[src/rtl/square_bounce.sv]
// square_bounce: square sprite that moves inside the playfield supplied by the
// border stage and bounces off its edges.
//   i_clk, i_rst       clock, asynchronous active-high reset
//   i_ani_stb          one-cycle animation strobe per frame
//   i_animate          motion enable (square frozen when low)
//   i_bl/i_br/i_bt/i_bb  playfield inner edges (min x, max x, min y, max y)
//   o_l/o_r/o_t/o_b    square edges derived from the centre position
//   o_hit              one-cycle pulse on any border contact
//   o_corner           one-cycle pulse when both axes make contact together
//   o_hit_cnt          wrapping count of contact steps
module square_bounce #(
  parameter int unsigned H_SIZE = 20,
  parameter int unsigned IX     = 320,
  parameter int unsigned IY     = 240,
  parameter int unsigned IX_DIR = 1,
  parameter int unsigned IY_DIR = 1,
  parameter int unsigned SPEED  = 1
) (
  input  logic        i_clk,
  input  logic        i_rst,
  input  logic        i_ani_stb,
  input  logic        i_animate,
  input  logic [11:0] i_bl,
  input  logic [11:0] i_br,
  input  logic [11:0] i_bt,
  input  logic [11:0] i_bb,
  output logic [11:0] o_l,
  output logic [11:0] o_r,
  output logic [11:0] o_t,
  output logic [11:0] o_b,
  output logic        o_hit,
  output logic        o_corner,
  output logic [7:0]  o_hit_cnt
);

  localparam int unsigned W  = 12;
  localparam int unsigned CW = W + 1;

  localparam logic [CW-1:0] C_H  = CW'(H_SIZE);
  localparam logic [CW-1:0] C_S  = CW'(SPEED);
  localparam logic [CW-1:0] C_2H = CW'(2 * H_SIZE);
  localparam logic [W-1:0]  P_H  = W'(H_SIZE);
  localparam logic [W-1:0]  P_S  = W'(SPEED);

  logic [W-1:0] r_x, r_y;
  logic         r_x_dir, r_y_dir;

  logic [W-1:0] w_x_nxt, w_y_nxt;
  logic         w_x_dir_nxt, w_y_dir_nxt;
  logic         w_h_contact, w_v_contact;
  logic         w_step;

  // One axis step: returns {contact, next_dir, next_pos}. Comparisons are done
  // on 13-bit zero-extended values so edge sums never wrap.
  function automatic logic [W+1:0] axis_step(
    input logic [W-1:0] pos,
    input logic         dir,
    input logic [W-1:0] lo,
    input logic [W-1:0] hi
  );
    logic [W-1:0] n_pos;
    logic         n_dir;
    logic         hit;
    n_pos = pos;
    n_dir = dir;
    hit   = 1'b0;
    // A playfield narrower than the square freezes the axis entirely.
    if ({1'b0, hi} >= {1'b0, lo} + C_2H) begin
      if (dir) begin
        if ({1'b0, pos} + C_S + C_H >= {1'b0, hi}) begin
          n_pos = hi - P_H;
          n_dir = 1'b0;
          hit   = 1'b1;
        end else begin
          n_pos = pos + P_S;
        end
      end else begin
        if ({1'b0, pos} <= {1'b0, lo} + C_H + C_S) begin
          n_pos = lo + P_H;
          n_dir = 1'b1;
          hit   = 1'b1;
        end else begin
          n_pos = pos - P_S;
        end
      end
    end
    return {hit, n_dir, n_pos};
  endfunction

  assign w_step = i_ani_stb & i_animate;

  // Candidate next position/direction for both axes.
  always_comb begin
    {w_h_contact, w_x_dir_nxt, w_x_nxt} = axis_step(r_x, r_x_dir, i_bl, i_br);
    {w_v_contact, w_y_dir_nxt, w_y_nxt} = axis_step(r_y, r_y_dir, i_bt, i_bb);
  end

  // Position, direction and contact reporting registers.
  always_ff @(posedge i_clk or posedge i_rst) begin
    if (i_rst) begin
      r_x       <= W'(IX);
      r_y       <= W'(IY);
      r_x_dir   <= 1'(IX_DIR);
      r_y_dir   <= 1'(IY_DIR);
      o_hit     <= 1'b0;
      o_corner  <= 1'b0;
      o_hit_cnt <= 8'd0;
    end else if (w_step) begin
      r_x      <= w_x_nxt;
      r_y      <= w_y_nxt;
      r_x_dir  <= w_x_dir_nxt;
      r_y_dir  <= w_y_dir_nxt;
      o_hit    <= w_h_contact | w_v_contact;
      o_corner <= w_h_contact & w_v_contact;
      if (w_h_contact | w_v_contact) begin
        o_hit_cnt <= o_hit_cnt + 8'd1;
      end
    end else begin
      o_hit    <= 1'b0;
      o_corner <= 1'b0;
    end
  end

  // Edges follow the registered centre directly.
  assign o_l = r_x - P_H;
  assign o_r = r_x + P_H;
  assign o_t = r_y - P_H;
  assign o_b = r_y + P_H;

endmodule

[config.mk]
export PLATFORM = asap7
export DESIGN_NAME = square_bounce
export DESIGN_NICKNAME = d
export VERILOG_FILES = /design/src/rtl/square_bounce.sv
export SDC_FILE = /design/constraint.sdc
export NUM_CORES = 1
export LEC_CHECK = 0
export ABC_AREA = 1
export BUFFER_PORTS_ARGS = -buffer_cell BUFx2_ASAP7_75t_R
export CAP_MARGIN = 40
export CORE_ASPECT_RATIO = 0.5
export CORE_MARGIN = 1
export CORE_UTILIZATION = 50
export CORNER = WC
export CTS_CLUSTER_DIAMETER = 5
export DETAILED_ROUTE_END_ITERATION = 10
export GPL_TIMING_DRIVEN = 0
export PLACE_DENSITY = 0.82
export SLEW_MARGIN = 20
export SYNTH_ARGS = -nofsm -noshare
export SYNTH_HDL_FRONTEND = slang
export SYNTH_SLANG_ARGS = --single-unit
[constraint.sdc]
# times in ps, capacitances in fF
create_clock -name i_clk -period 855 [get_ports i_clk]
set_clock_uncertainty 5 [all_clocks]
set_input_delay 171 -clock i_clk [delete_from_list [all_inputs] [get_ports i_clk]]
set_output_delay 171 -clock i_clk [all_outputs]
set_load 2 [all_outputs]
# Yosys cells after proc, flatten, opt, wreduce, memory -nomap -nowiden
# Cells that the tools add are included.
classes:
  mux: 20
  n_lt_le_gt_ge: 6
  add_sub_neg: 23
  n_bitwise: 3
  n_reduce_logical: 3
op_table:
  columns: ["operator", "n"]
  rows:
  - ["$mux 12", 6]
  - ["$add 12x5->12 const B", 4]
  - ["$sub 12x5->12 const B", 4]
  - ["$add 12x1->13 const B", 2]
  - ["$add 12x5->13 const B", 2]
  - ["$add 12x6->13 const B", 2]
  - ["$add 13x1->13 const B", 2]
  - ["$add 13x5->13 const B", 2]
  - ["$ge 12x13->1", 2]
  - ["$ge 13x12->1", 2]
  - ["$le 12x13->1", 2]
  - ["$add 12x1->12 const B", 2]
  - ["$sub 12x1->12 const B", 2]
  - ["$mux 1", 14]
  - ["$add 8x1->8 const B", 1]
  - ["$reduce_and 2->1", 3]
  - ["$and 1x1->1", 2]
  - ["$or 1x1->1", 1]
totals:
  input_bits: 52
  output_inout_bits: 58
  word_cells: 62
  ff_bits: 36

# Depth between registers and ports, before layout
# Gate-level depths: netlist of the first run.
logic_depth:
  word_depth: 8
  depth_mapped: 18
  depth_no_buf: 16

# Least setup slack after synthesis of the first run
# No wires, ideal clock.
synth_path:
  path_type: "input -> register"
  start: "input port i_bl[6]"
  end: "register o_hit_cnt[0]"
  slack_ps: 72.1
  setup_time_ps: 36.7
  stages: 16
  arrival_ps: 741.2
  n_path_buf: 1
  cell_sequence: "BUFx3 NAND2x1 NOR3x1 NAND3x2 INVx1 AOI21x1 NOR2x1 INVx1 NAND2x1 NOR2x1 NAND3x1 OAI21x1 NAND2x1 AOI21x1 OAI21x1 NAND2x2"
synth_via:
  elab_chain_len: 8
synth_lines:
  columns: ["item", "line_no", "source"]
  rows:
  - ["start: declaration", "23", "input logic [11:0] i_bl,"]
  - ["$add 12x5->13", "78", "if ({1'b0, pos} <= {1'b0, lo} + C_H + C_S) begin"]
  - ["$add 13x1->13", "78", null]
  - ["$le 12x13->1", "78", null]
  - ["$mux 1", "78", null]
  - ["$mux 1", "69", "if (dir) begin"]
  - ["$mux 1 (*)", "68", "if ({1'b0, hi} >= {1'b0, lo} + C_2H) begin"]
  - ["$or 1x1->1 (*)", "115", "if (w_h_contact | w_v_contact) begin"]
  - ["$reduce_and 2->1 (no source line) (*)", null, null]
  - ["end signal: assignment", "116", "o_hit_cnt <= o_hit_cnt + 8'd1;"]
  - ["end: declaration", "33", "output logic [7:0] o_hit_cnt"]
# Mark *: on every way between the ends. The rest lies on a longest branch, timed or not.
# A chain may end at the register's enable or synchronous reset.

# Worst setup path in the final report of the first run
layout_path:
  start: "input port i_bt[2]"
  end: "register r_y[4]"
layout_via:
  elab_chain_len: 5
layout_lines:
  columns: ["item", "line_no", "source"]
  rows:
  - ["start: declaration", "25", "input logic [11:0] i_bt,"]
  - ["$add 12x5->13", "78", null]
  - ["$add 13x1->13", "78", null]
  - ["$le 12x13->1", "78", null]
  - ["$mux 12", "78", null]
  - ["$mux 12", "69", null]
  - ["end signal: assignment", "102", "r_y <= W'(IY);"]
  - ["end signal: assignment", "110", "r_y <= w_y_nxt;"]
  - ["end: declaration", "45", "logic [W-1:0] r_x, r_y;"]
# Parallel ways exist; a longest one is shown, timed or not.

==> impl_metrics.env, run 1 <==
export IMPL_vias=9934
export IMPL_gp_congestion=0.5756
export IMPL_synth_area_per_cell_um2=0.1094
export IMPL_wl_m4_um=195
export IMPL_cts_buffers=5
export IMPL_r2r_setup_slack_ps=61
export IMPL_dpl_hpwl_um=2341
export IMPL_drtIter0Drc=160
export IMPL_nets=1370
export IMPL_grt_pass1_wl_um=4416
export IMPL_cp_data_required_time_ps=888
export IMPL_cp_end_kind="flop"
export IMPL_die_w_um=24.58
export IMPL_setup_ws_ps=47.41
export IMPL_clockRootBuffer="BUFx8"
export IMPL_fin_crit_ps=807.6
export IMPL_slew_violations=0
export IMPL_yosys_area_top_type="XOR2x2"
export IMPL_ir_worst_vdd_v=0.002085
export IMPL_setup_viol=0
export IMPL_ctsResizeCount=0
export IMPL_clkSinkCount=36
export IMPL_tns_ps=0
export IMPL_io_pin_count=110
export IMPL_cp_max_fo=10
export IMPL_post_route_drc_count=0
export IMPL_crit_type="input pin to flop"
export IMPL_synth_comb_area_leader="simple AND/OR/NAND/NOR gates"
export IMPL_instances_no_fill=1400
export IMPL_synthAdderAreaFrac_pct=0.8235
export IMPL_ant_nets=0
export IMPL_synth_compound_area_share_pct=28.10
export IMPL_p_leak_nw=1371
export IMPL_grt_max_degree=16
export IMPL_yosysWarningCount=1
export IMPL_finalHoldViolCount=0
export IMPL_startpoint_type="input pin"
export IMPL_synth_common_cells="161 x INVx1, 155 x NAND2x1, 151 x NOR2x1"
export IMPL_holdCritPathClass="flop to flop"
export IMPL_ys_types=36
export IMPL_first_pass_iters=4
export IMPL_m2_length_um=952
export IMPL_post_place_cells=1386
export IMPL_yosysMostFrequentCell="INVx1"
export IMPL_synthTopCellsByArea="XOR2x2 17%, AOI21x1 13%, DFFASRHQNx1 11%"
export IMPL_preCtsSetupSlack_ps=-46.80
export IMPL_max_slew_margin_rel_pct=38.88
export IMPL_die_h_um=13.29
export IMPL_via_per_inst=7.096
export IMPL_dieArea_um2=326.7
export IMPL_maxCapViolations=0
export IMPL_ys_seq_area_share_pct=10.71
export IMPL_yosys_most_used_dff="DFFASRHQNx1"
export IMPL_startpoint="i_bt[2]"
export IMPL_holdWs_ps=106.4
export IMPL_synth_simple_area_share_pct=33.89
export IMPL_critPathArrivalTime_ps=841
export IMPL_diodes=0
export IMPL_io_buffers=102
export IMPL_synth_xor_area_share_pct=17.24
export IMPL_grt_setup_unrepaired="no"
export IMPL_r2r_end="r_y[0]"
export IMPL_r2r_start="r_y[3]"
export IMPL_initial_core_util_pct=51.14
export IMPL_synth_top_area_share_pct=16.86
export IMPL_detail_route_wl_per_cell_um=1.924
export IMPL_clkLatencyLatePin_ps=68
export IMPL_grt_usage_pct=10.01
export IMPL_tightest_slew_ps=195.6
export IMPL_synthArstFlopShare_pct=100.0
export IMPL_final_period_utilization_pct=94.45
export IMPL_powerDensity_nw_per_um2=6032
export IMPL_fmax_ghz=1.238
export IMPL_cts_tree="built"
export IMPL_ys_ff_latch=36
export IMPL_overflow=0
export IMPL_ctsHoldBuffers=0
export IMPL_rr_worst_depth=15
export IMPL_cts_path_max_buffers=2
export IMPL_postCtsSetupBuffers=0
export IMPL_clk_pin_slew_ps=21
export IMPL_status="completed"
export IMPL_htreeDepth=2
export IMPL_cp_endpoint="r_y[4]"
export IMPL_rows=41
export IMPL_coreArea_um2=249.3
export IMPL_area_delta_synth_final_pct=10.66
export IMPL_routed_wl_um=2693
export IMPL_syn_area_um2=127.5
export IMPL_drive_gt1_share_pct=30.96
export IMPL_wl_m3_um=1466
export IMPL_syn_inst=1165
export IMPL_grt_pass1_vias=9352
==> per-layer routing <==
layer  up-vias  part of all wire, %  track usage, %
M1        3956                    -               -
M2        5350                   35           21.55
M3         531                   54           23.41
M4          97                  7.2           1.090
M5           0                  2.9           1.882
M6           0                    0               0
M7           -                    0               0
==> layout by cell type, fill, tap and decap left out, drive strengths merged <==
master	count
AND2	57
DFFASRHQN	36
TIEHI	36
OR2	2
AO221	2
NOR3	10
AOI211	1
OR4	1
MAJ	8
AND4	1
XOR2	134
AO22	3
OAI22	1
OR3	8
AOI22	7
XNOR2	3
BUF	170
AND3	18
NAND3	34
OA21	12
OAI21	107
OA22	2
AOI21	139
INV	168
NAND2	164
NOR2	153
AO21	41
==> worst min path at each step <==
stage,from,cells after the start,to,slack (ps)
detailed placement,r_x[11],2,r_x[11],108
floorplan,r_x[11],2,r_x[11],101
global placement,r_x[11],2,r_x[11],107
finish,r_x[11],2,r_x[11],106
CTS,r_x[11],2,r_x[11],108
global route,r_x[11],2,r_x[11],112
==> report_power, final <==
| part | internal, mW | total (mW) | leakage (nW) | switching [mW] |
|---|---|---|---|---|
| logic | 0.310 | 0.745 | 1260 | 0.434 |
| registers | 0.0616 | 0.0721 | 87.3 | 0.0104 |
| clock network | 0.0202 | 0.0334 | 21.7 | 0.0131 |
==> per-stage QoR <==
step           total power [mW]  utilization [%]  instance area [um2]
5_1_grt                  0.8897            56.59                141.1
6_report                 0.8509            56.59                141.1
3_5_place_dp             0.8122            55.86                139.3
4_1_cts                  0.8473            56.33                140.4
3_3_place_gp             0.8007            55.69                138.8
2_1_floorplan            0.6937                -                129.0
==> logic make-up after synthesis <==
kind of cell / after synthesis
adder cells (fa/ha/maj): 8
AND/OR/NAND/NOR: 448
flip-flops: 36
other: 1
XOR/XNOR: 137
AO/OA/AOI/OAI: 315
buffers and inverters: 220
==> flip-flops by register name, indices dropped and copies added (netlist names) <==
signal     count
o_hit_cnt      8
r_x_dir        1
o_corner       1
r_x           12
r_y_dir        1
o_hit          1
r_y           12
==> critical path, cell delays in order <==
cell and delay [ps]:
BUFx2 36, INVx2 38, NAND2x1 29, OAI21x1 72, NAND2x1 55, NOR2x1 48
NAND2x1 21, AO21x1 36, NAND2x1 19, NOR2x1 36, NAND3x1 54, OAI21x1 40
BUFx3 52, BUFx3 53, NAND3x1 30, AOI21x1 22, AOI21x1 20
==> area by class of cell <==
type	instances	area, um2
Buffer	52	4.228
Multi-Input combinational cell	908	102.0
Tap cell	82	2.391
Clock buffer	7	1.152
Sequential cell	36	13.65
Timing Repair Buffer	111	8.500
Fill cell	1296	108.2
Inverter	168	7.523
Tie cell	36	1.575
Note: power is estimated with default switching activity, not from simulation.
==> run 2: changes to the inputs <==
Settings changed: CORE_UTILIZATION 50 to 55, PLACE_DENSITY 0.82 to 0.88.
==> run 2 against run 1 <==
  * Critical path type unchanged
  * Highest routed layer unchanged
  * Critical endpoint is now r_x[0]
  * Worst setup slack improved by 1.4 ps
  * First-iteration DRC count increased by 17%
  * Combinational power about the same
  * Die area decreased by 8.1%
  * Largest power group unchanged
  * Worst hold slack got worse by 0.42 ps
  * Critical path depth decreased by 1
  * Final area about the same
  * Via count increased by 0.47%
  * Maximum frequency increased by 0.17%
==> impl_metrics.env, run 2 (synthesis gave the netlist of run 1 again) <==
export IMPL_status="completed"
export IMPL_grt_setup_unrepaired="no"
export IMPL_power_frac_clock_pct=4.7
export IMPL_startpoint_type="input pin"
export IMPL_internal_power_mw=0.3969
export IMPL_coreArea_um2=226.3
export IMPL_r2r_setup_slack_ps=53
export IMPL_grt_max_degree=16
export IMPL_startpoint="i_bl[0]"
export IMPL_diodes=0
export IMPL_multi_input_area_um2=102.0
export IMPL_holdWs_ps=106.0
export IMPL_drtIter0Drc=187
export IMPL_post_route_drc_count=0
export IMPL_fmax_ghz=1.240
export IMPL_rows=39
export IMPL_dieArea_um2=300.3
export IMPL_finalHoldViolCount=0
export IMPL_cp_end_kind="flop"
export IMPL_io_pin_count=110
export IMPL_final_period_utilization_pct=94.30
export IMPL_holdCritPathClass="flop to flop"
export IMPL_fin_crit_ps=806.2
export IMPL_nets=1369
export IMPL_die_h_um=12.77
export IMPL_clockRootBuffer="BUFx8"
export IMPL_vias=9981
export IMPL_cp_data_required_time_ps=885
export IMPL_overflow=0
export IMPL_clkLatencyLatePin_ps=68
export IMPL_post_place_cells=1382
export IMPL_ant_nets=0
export IMPL_max_slew_margin_rel_pct=39.31
export IMPL_dpl_hpwl_um=2345
export IMPL_p_leak_nw=1377
export IMPL_clkSinkCount=36
export IMPL_grt_pass1_vias=9661
export IMPL_area_delta_synth_final_pct=10.76
export IMPL_drive_gt1_share_pct=30.96
export IMPL_maxCapViolations=0
export IMPL_via_per_inst=7.150
export IMPL_r2r_end="r_y[0]"
export IMPL_initial_core_util_pct=56.33
export IMPL_die_w_um=23.53
export IMPL_detail_route_wl_per_cell_um=1.940
export IMPL_cts_tree="built"
export IMPL_cp_endpoint="r_x[0]"
export IMPL_seqPwrFrac_pct=8.4
export IMPL_nFillCells=1156
export IMPL_final_cell_mix="160 x INVx1, 155 x NAND2x1, 151 x NOR2x1, 142 x BUFx2, 139 x AOI21x1"
export IMPL_postCtsSetupBuffers=0
export IMPL_io_buffers=102
export IMPL_tightest_slew_ps=194.2
export IMPL_utilization_pct=62.39
export IMPL_gp_congestion=0.6041
export IMPL_cts_buffers=5
export IMPL_cts_path_max_buffers=2
export IMPL_grt_usage_pct=10.93
export IMPL_htreeDepth=2
export IMPL_critPathArrivalTime_ps=836
export IMPL_ctsResizeCount=0
export IMPL_p_sw_share_pct=53.57
export IMPL_regArea_um2=13.65
export IMPL_comb_power_share_pct=86.9
export IMPL_final_common_cell="INVx1"
export IMPL_powerDensity_nw_per_um2=6074
export IMPL_hold_depth=2
export IMPL_setup_viol=0
export IMPL_clk_pin_slew_ps=22
export IMPL_slew_violations=0
export IMPL_routed_wl_um=2708
export IMPL_instances_no_fill=1396
export IMPL_ir_worst_vdd_v=0.003131
export IMPL_cp_max_fo=9
export IMPL_grt_pass1_wl_um=4436
export IMPL_crit_type="input pin to flop"
export IMPL_rr_worst_depth=15
export IMPL_ctsHoldBuffers=0
export IMPL_p_sw_mw=0.4594
export IMPL_first_pass_iters=4
export IMPL_r2r_start="r_y[3]"
export IMPL_top_regs="r_x: 12 flops, r_y: 12 flops, o_hit_cnt: 8 flops"
[run 2: cell types whose count changed in the layout (fill, tap and decap cells not counted)]
cell / before / now
BUFx8: 5 / 6
BUFx10: 3 / 4
BUFx2: 144 / 142
INVx2: 6 / 5
INVx3: 1 / 2
[run 2: metal layers]
layer | global-route usage [%] | vias up | wire, um
M1 | - | 3955 | -
M2 | 23.96 | 5363 | 938
M3 | 25.43 | 572 | 1461
M4 | 1.213 | 91 | 239
M5 | 1.712 | 0 | 68
M6 | 0 | 0 | 0
M7 | 0 | - | 0
[run 2: how the worst min path moves through the flow]
stage | start | end | slack (ps)
floorplan | r_x[11] | r_x[11] | 101
global placement | r_x[11] | r_x[11] | 106
detailed placement | r_x[11] | r_x[11] | 107
CTS | r_x[11] | r_x[11] | 107
global route | i_rst | o_hit_cnt[1] | 111
finish | r_x[11] | r_x[11] | 106
[run 2: critical path: stages]
cell	delay, ps
BUFx2	36
NAND2x1	38
AOI21x1	61
NAND3x2	80
INVx1	29
AOI21x1	41
NOR2x1	34
INVx1	26
NAND2x1	19
NOR2x1	42
NAND3x1	38
OAI21x1	45
INVx1	82
NAND2x1	39
AOI21x1	24
AOI21x1	21
[run 2: cell type report]
type	instances	share of cell area (%)
repair buffers	110	5.969
tie cells	36	1.115
plain buffers	52	2.995
inverters	168	5.339
multi-input cells	908	72.27
well taps	78	1.611
flip-flops and latches	36	9.665
clock buffers	8	1.033
[run 2: metrics by stage]
stage	setup slack (ps)	instance area [um2]	power, mW	TNS, ps
6_report	48.77	141.2	0.8576	0
5_1_grt	12.23	141.2	0.8961	0
4_1_cts	23.17	140.6	0.8541	0
3_5_place_dp	-51.30	139.2	0.8121	-595.7
3_3_place_gp	-37.86	138.7	0.7994	-366.0
2_1_floorplan	72.11	129.0	0.6937	0
[run 2: power groups by stage]
stage / clock network [mW] / registers [mW] / logic (mW)
6_report: 0.0405 / 0.0718 / 0.745
5_1_grt: 0.0424 / 0.0727 / 0.781
4_1_cts: 0.0411 / 0.0718 / 0.741
3_5_place_dp: 0 / 0.0726 / 0.740
3_3_place_gp: 0 / 0.0724 / 0.727
2_1_floorplan: 0 / 0.0722 / 0.622
==> run 3: changes to the inputs <==
Settings changed: BUFFER_PORTS_ARGS -buffer_cell BUFx2_ASAP7_75t_R to default, DONT_BUFFER_PORTS from default to 1, PLACE_DENSITY 0.88 to 0.73, SLEW_MARGIN 20 to 10.
==> run 3 against run 2 <==
  * Flip-flop and latch count unchanged
  * Sequential share of layout area increased by 0.54 points
  * Clock-buffer cell count is 2 lower
  * Core utilization shrank 3.3 points
  * Critical path depth is 1 lower
  * Via count fell by 5.7%
  * Register-to-register slack better by 3 ps
  * Critical path type is now flop to flop
  * Largest cell class unchanged
  * Largest power group unchanged
==> impl_metrics.env, run 3 (synthesis gave the netlist of run 1 again) <==
export IMPL_ant_nets=0
export IMPL_final_common_cell="INVx1"
export IMPL_initial_core_util_pct=56.33
export IMPL_p_sw_mw=0.4453
export IMPL_fin_crit_ps=798.7
export IMPL_nets=1268
export IMPL_cp_data_required_time_ps=890
export IMPL_htreeDepth=2
export IMPL_max_slew_margin_rel_pct=38.59
export IMPL_slew_violations=0
export IMPL_gp_congestion=0.6056
export IMPL_rows=39
export IMPL_m2_length_um=1014
export IMPL_drtIter0Drc=128
export IMPL_cts_tree="built"
export IMPL_cp_slowest_stage_delay_ps=119
export IMPL_finalHoldViolCount=0
export IMPL_seqPwrFrac_pct=9.0
export IMPL_p_sw_share_pct=55.32
export IMPL_cp_slowest_cell="DFFASRHQNx1"
export IMPL_setup_ws_ps=56.34
export IMPL_powerDensity_nw_per_um2=6020
export IMPL_coreArea_um2=226.3
export IMPL_io_buffers=0
export IMPL_comb_power_share_pct=86.6
export IMPL_holdCritPathClass="input pin to async pin"
export IMPL_maxCapViolations=0
export IMPL_ctsHoldBuffers=0
export IMPL_internal_power_mw=0.3583
export IMPL_setup_viol=0
export IMPL_detail_route_wl_per_cell_um=2.046
export IMPL_io_pin_count=110
export IMPL_total_power_mw=0.8049
export IMPL_post_place_cells=1280
export IMPL_cts_path_max_buffers=2
export IMPL_wl_m4_um=202
export IMPL_final_cell_mix="160 x INVx1, 155 x NAND2x1, 151 x NOR2x1, 139 x AOI21x1, 134 x XOR2x2"
export IMPL_grt_max_degree=18
export IMPL_overflow=0
export IMPL_power_frac_clock_pct=4.4
export IMPL_preCtsSetupSlack_ps=-19.39
export IMPL_final_period_utilization_pct=93.41
export IMPL_diodes=0
export IMPL_wl_m3_um=1340
export IMPL_grt_setup_unrepaired="no"
export IMPL_routed_wl_um=2649
export IMPL_die_w_um=23.53
export IMPL_tns_ps=0
export IMPL_holdWs_ps=81.93
export IMPL_cp_max_fo=10
export IMPL_grt_pass1_vias=8773
export IMPL_first_pass_iters=3
export IMPL_cp_end_kind="flop"
export IMPL_grt_pass1_wl_um=4260
export IMPL_instances_no_fill=1295
export IMPL_clkSinkCount=36
export IMPL_area_delta_synth_final_pct=4.884
export IMPL_vias=9415
export IMPL_ctsResizeCount=0
export IMPL_clk_pin_slew_ps=23
export IMPL_tightest_slew_ps=196.5
export IMPL_critPathArrivalTime_ps=834
export IMPL_die_h_um=12.77
export IMPL_ir_worst_vdd_v=0.002928
export IMPL_p_leak_nw=1270
export IMPL_drive_gt1_share_pct=25.23
export IMPL_crit_buf_inv=4
export IMPL_clkLatencyLatePin_ps=68
export IMPL_startpoint_type="flop"
export IMPL_grt_usage_pct=10.69
export IMPL_path_cells="INVx1, AOI21x1, NOR2x1, NAND2x1, NOR2x1, NAND2x1, INVx1, OAI21x1, NAND3x1, INVx1, OAI21x1, NAND2x1, BUFx2, AOI211x1, OAI21x1"
export IMPL_clockRootBuffer="BUFx8"
export IMPL_dieArea_um2=300.3
export IMPL_cts_buffers=5
export IMPL_via_per_inst=7.270
export IMPL_crit_family="simple AND/OR/NAND/NOR gates"
export IMPL_crit_type="flop to flop"
export IMPL_fmax_ghz=1.252
export IMPL_top_regs="r_x: 12 flops, r_y: 12 flops, o_hit_cnt: 8 flops"
export IMPL_status="completed"
export IMPL_post_route_drc_count=0
export IMPL_dpl_hpwl_um=2285
run 3: cell types whose count changed in the layout (fill, tap and decap cells not counted), sizes merged:
cell,before,now
BUF,170,67
INV,168,170
run 3: per-layer routing:
metal	share of wire, %	GRT usage (%)	vias up
M2	38	24.48	5096
M3	51	23.09	476
M7	0	0	-
M5	3.4	2.122	0
M6	0	0	0
M4	7.6	1.864	90
M1	-	-	3753
run 3: repair_timing:
action,CTS,global route
hold endpoints to repair,0,0
setup endpoints to repair,0,12
setup buffers,0,7
run 3: worst reg2reg max path, stage delays in order (launching register included):
cell and delay (ps):
DFFASRHQNx1 119, INVx1 80, AOI21x1 83, NOR2x1 76, NAND2x1 47, NOR2x1 33, NAND2x1 32, INVx1 22
OAI21x1 28, NAND3x1 27, INVx1 22, OAI21x1 24, NAND2x1 28, BUFx2 69, AOI211x1 52, OAI21x1 24
run 3: area by class of cell:
class	instances	area (um2)
Tap cell	78	2.274
Clock buffer	6	1.079
Clock inverter	2	0.1604
Multi-Input combinational cell	908	102.0
Sequential cell	36	13.65
Fill cell	1281	92.61
Buffer	52	4.228
Timing Repair Buffer	9	1.166
Tie cell	36	1.575
Inverter	168	7.523
run 3: stage by stage:
stage	util [%]	instance area, um2
2_1_floorplan	-	129.0
3_3_place_gp	58.01	131.3
3_5_place_dp	58.21	131.7
4_1_cts	58.76	133.0
5_1_grt	59.08	133.7
6_report	59.08	133.7
run 3: worst paths after layout:
path	start	end	slack [ps]	depth (start not counted)
worst max-delay path	r_y[3]	r_y[0]	56	15
worst min-delay path	i_rst	r_x[1]	82	1
worst max register to register	r_y[3]	r_y[0]	56	15
worst min register to register	r_x[11]	r_x[11]	106	2
max in group asynchronous	i_rst	r_x[6]	671	2
min in group i_clk	r_x[11]	r_x[11]	106	2
run 3: power by group through the flow:
| stage | sequential, mW | combinational [mW] | clock, mW |
|---|---|---|---|
| after global routing | 0.0735 | 0.732 | 0.0374 |
| after floorplan | 0.0722 | 0.622 | 0 |
| after global placement | 0.0733 | 0.682 | 0 |
| final | 0.0726 | 0.697 | 0.0351 |
| after CTS | 0.0727 | 0.692 | 0.0359 |
| after detailed placement | 0.0736 | 0.691 | 0 |
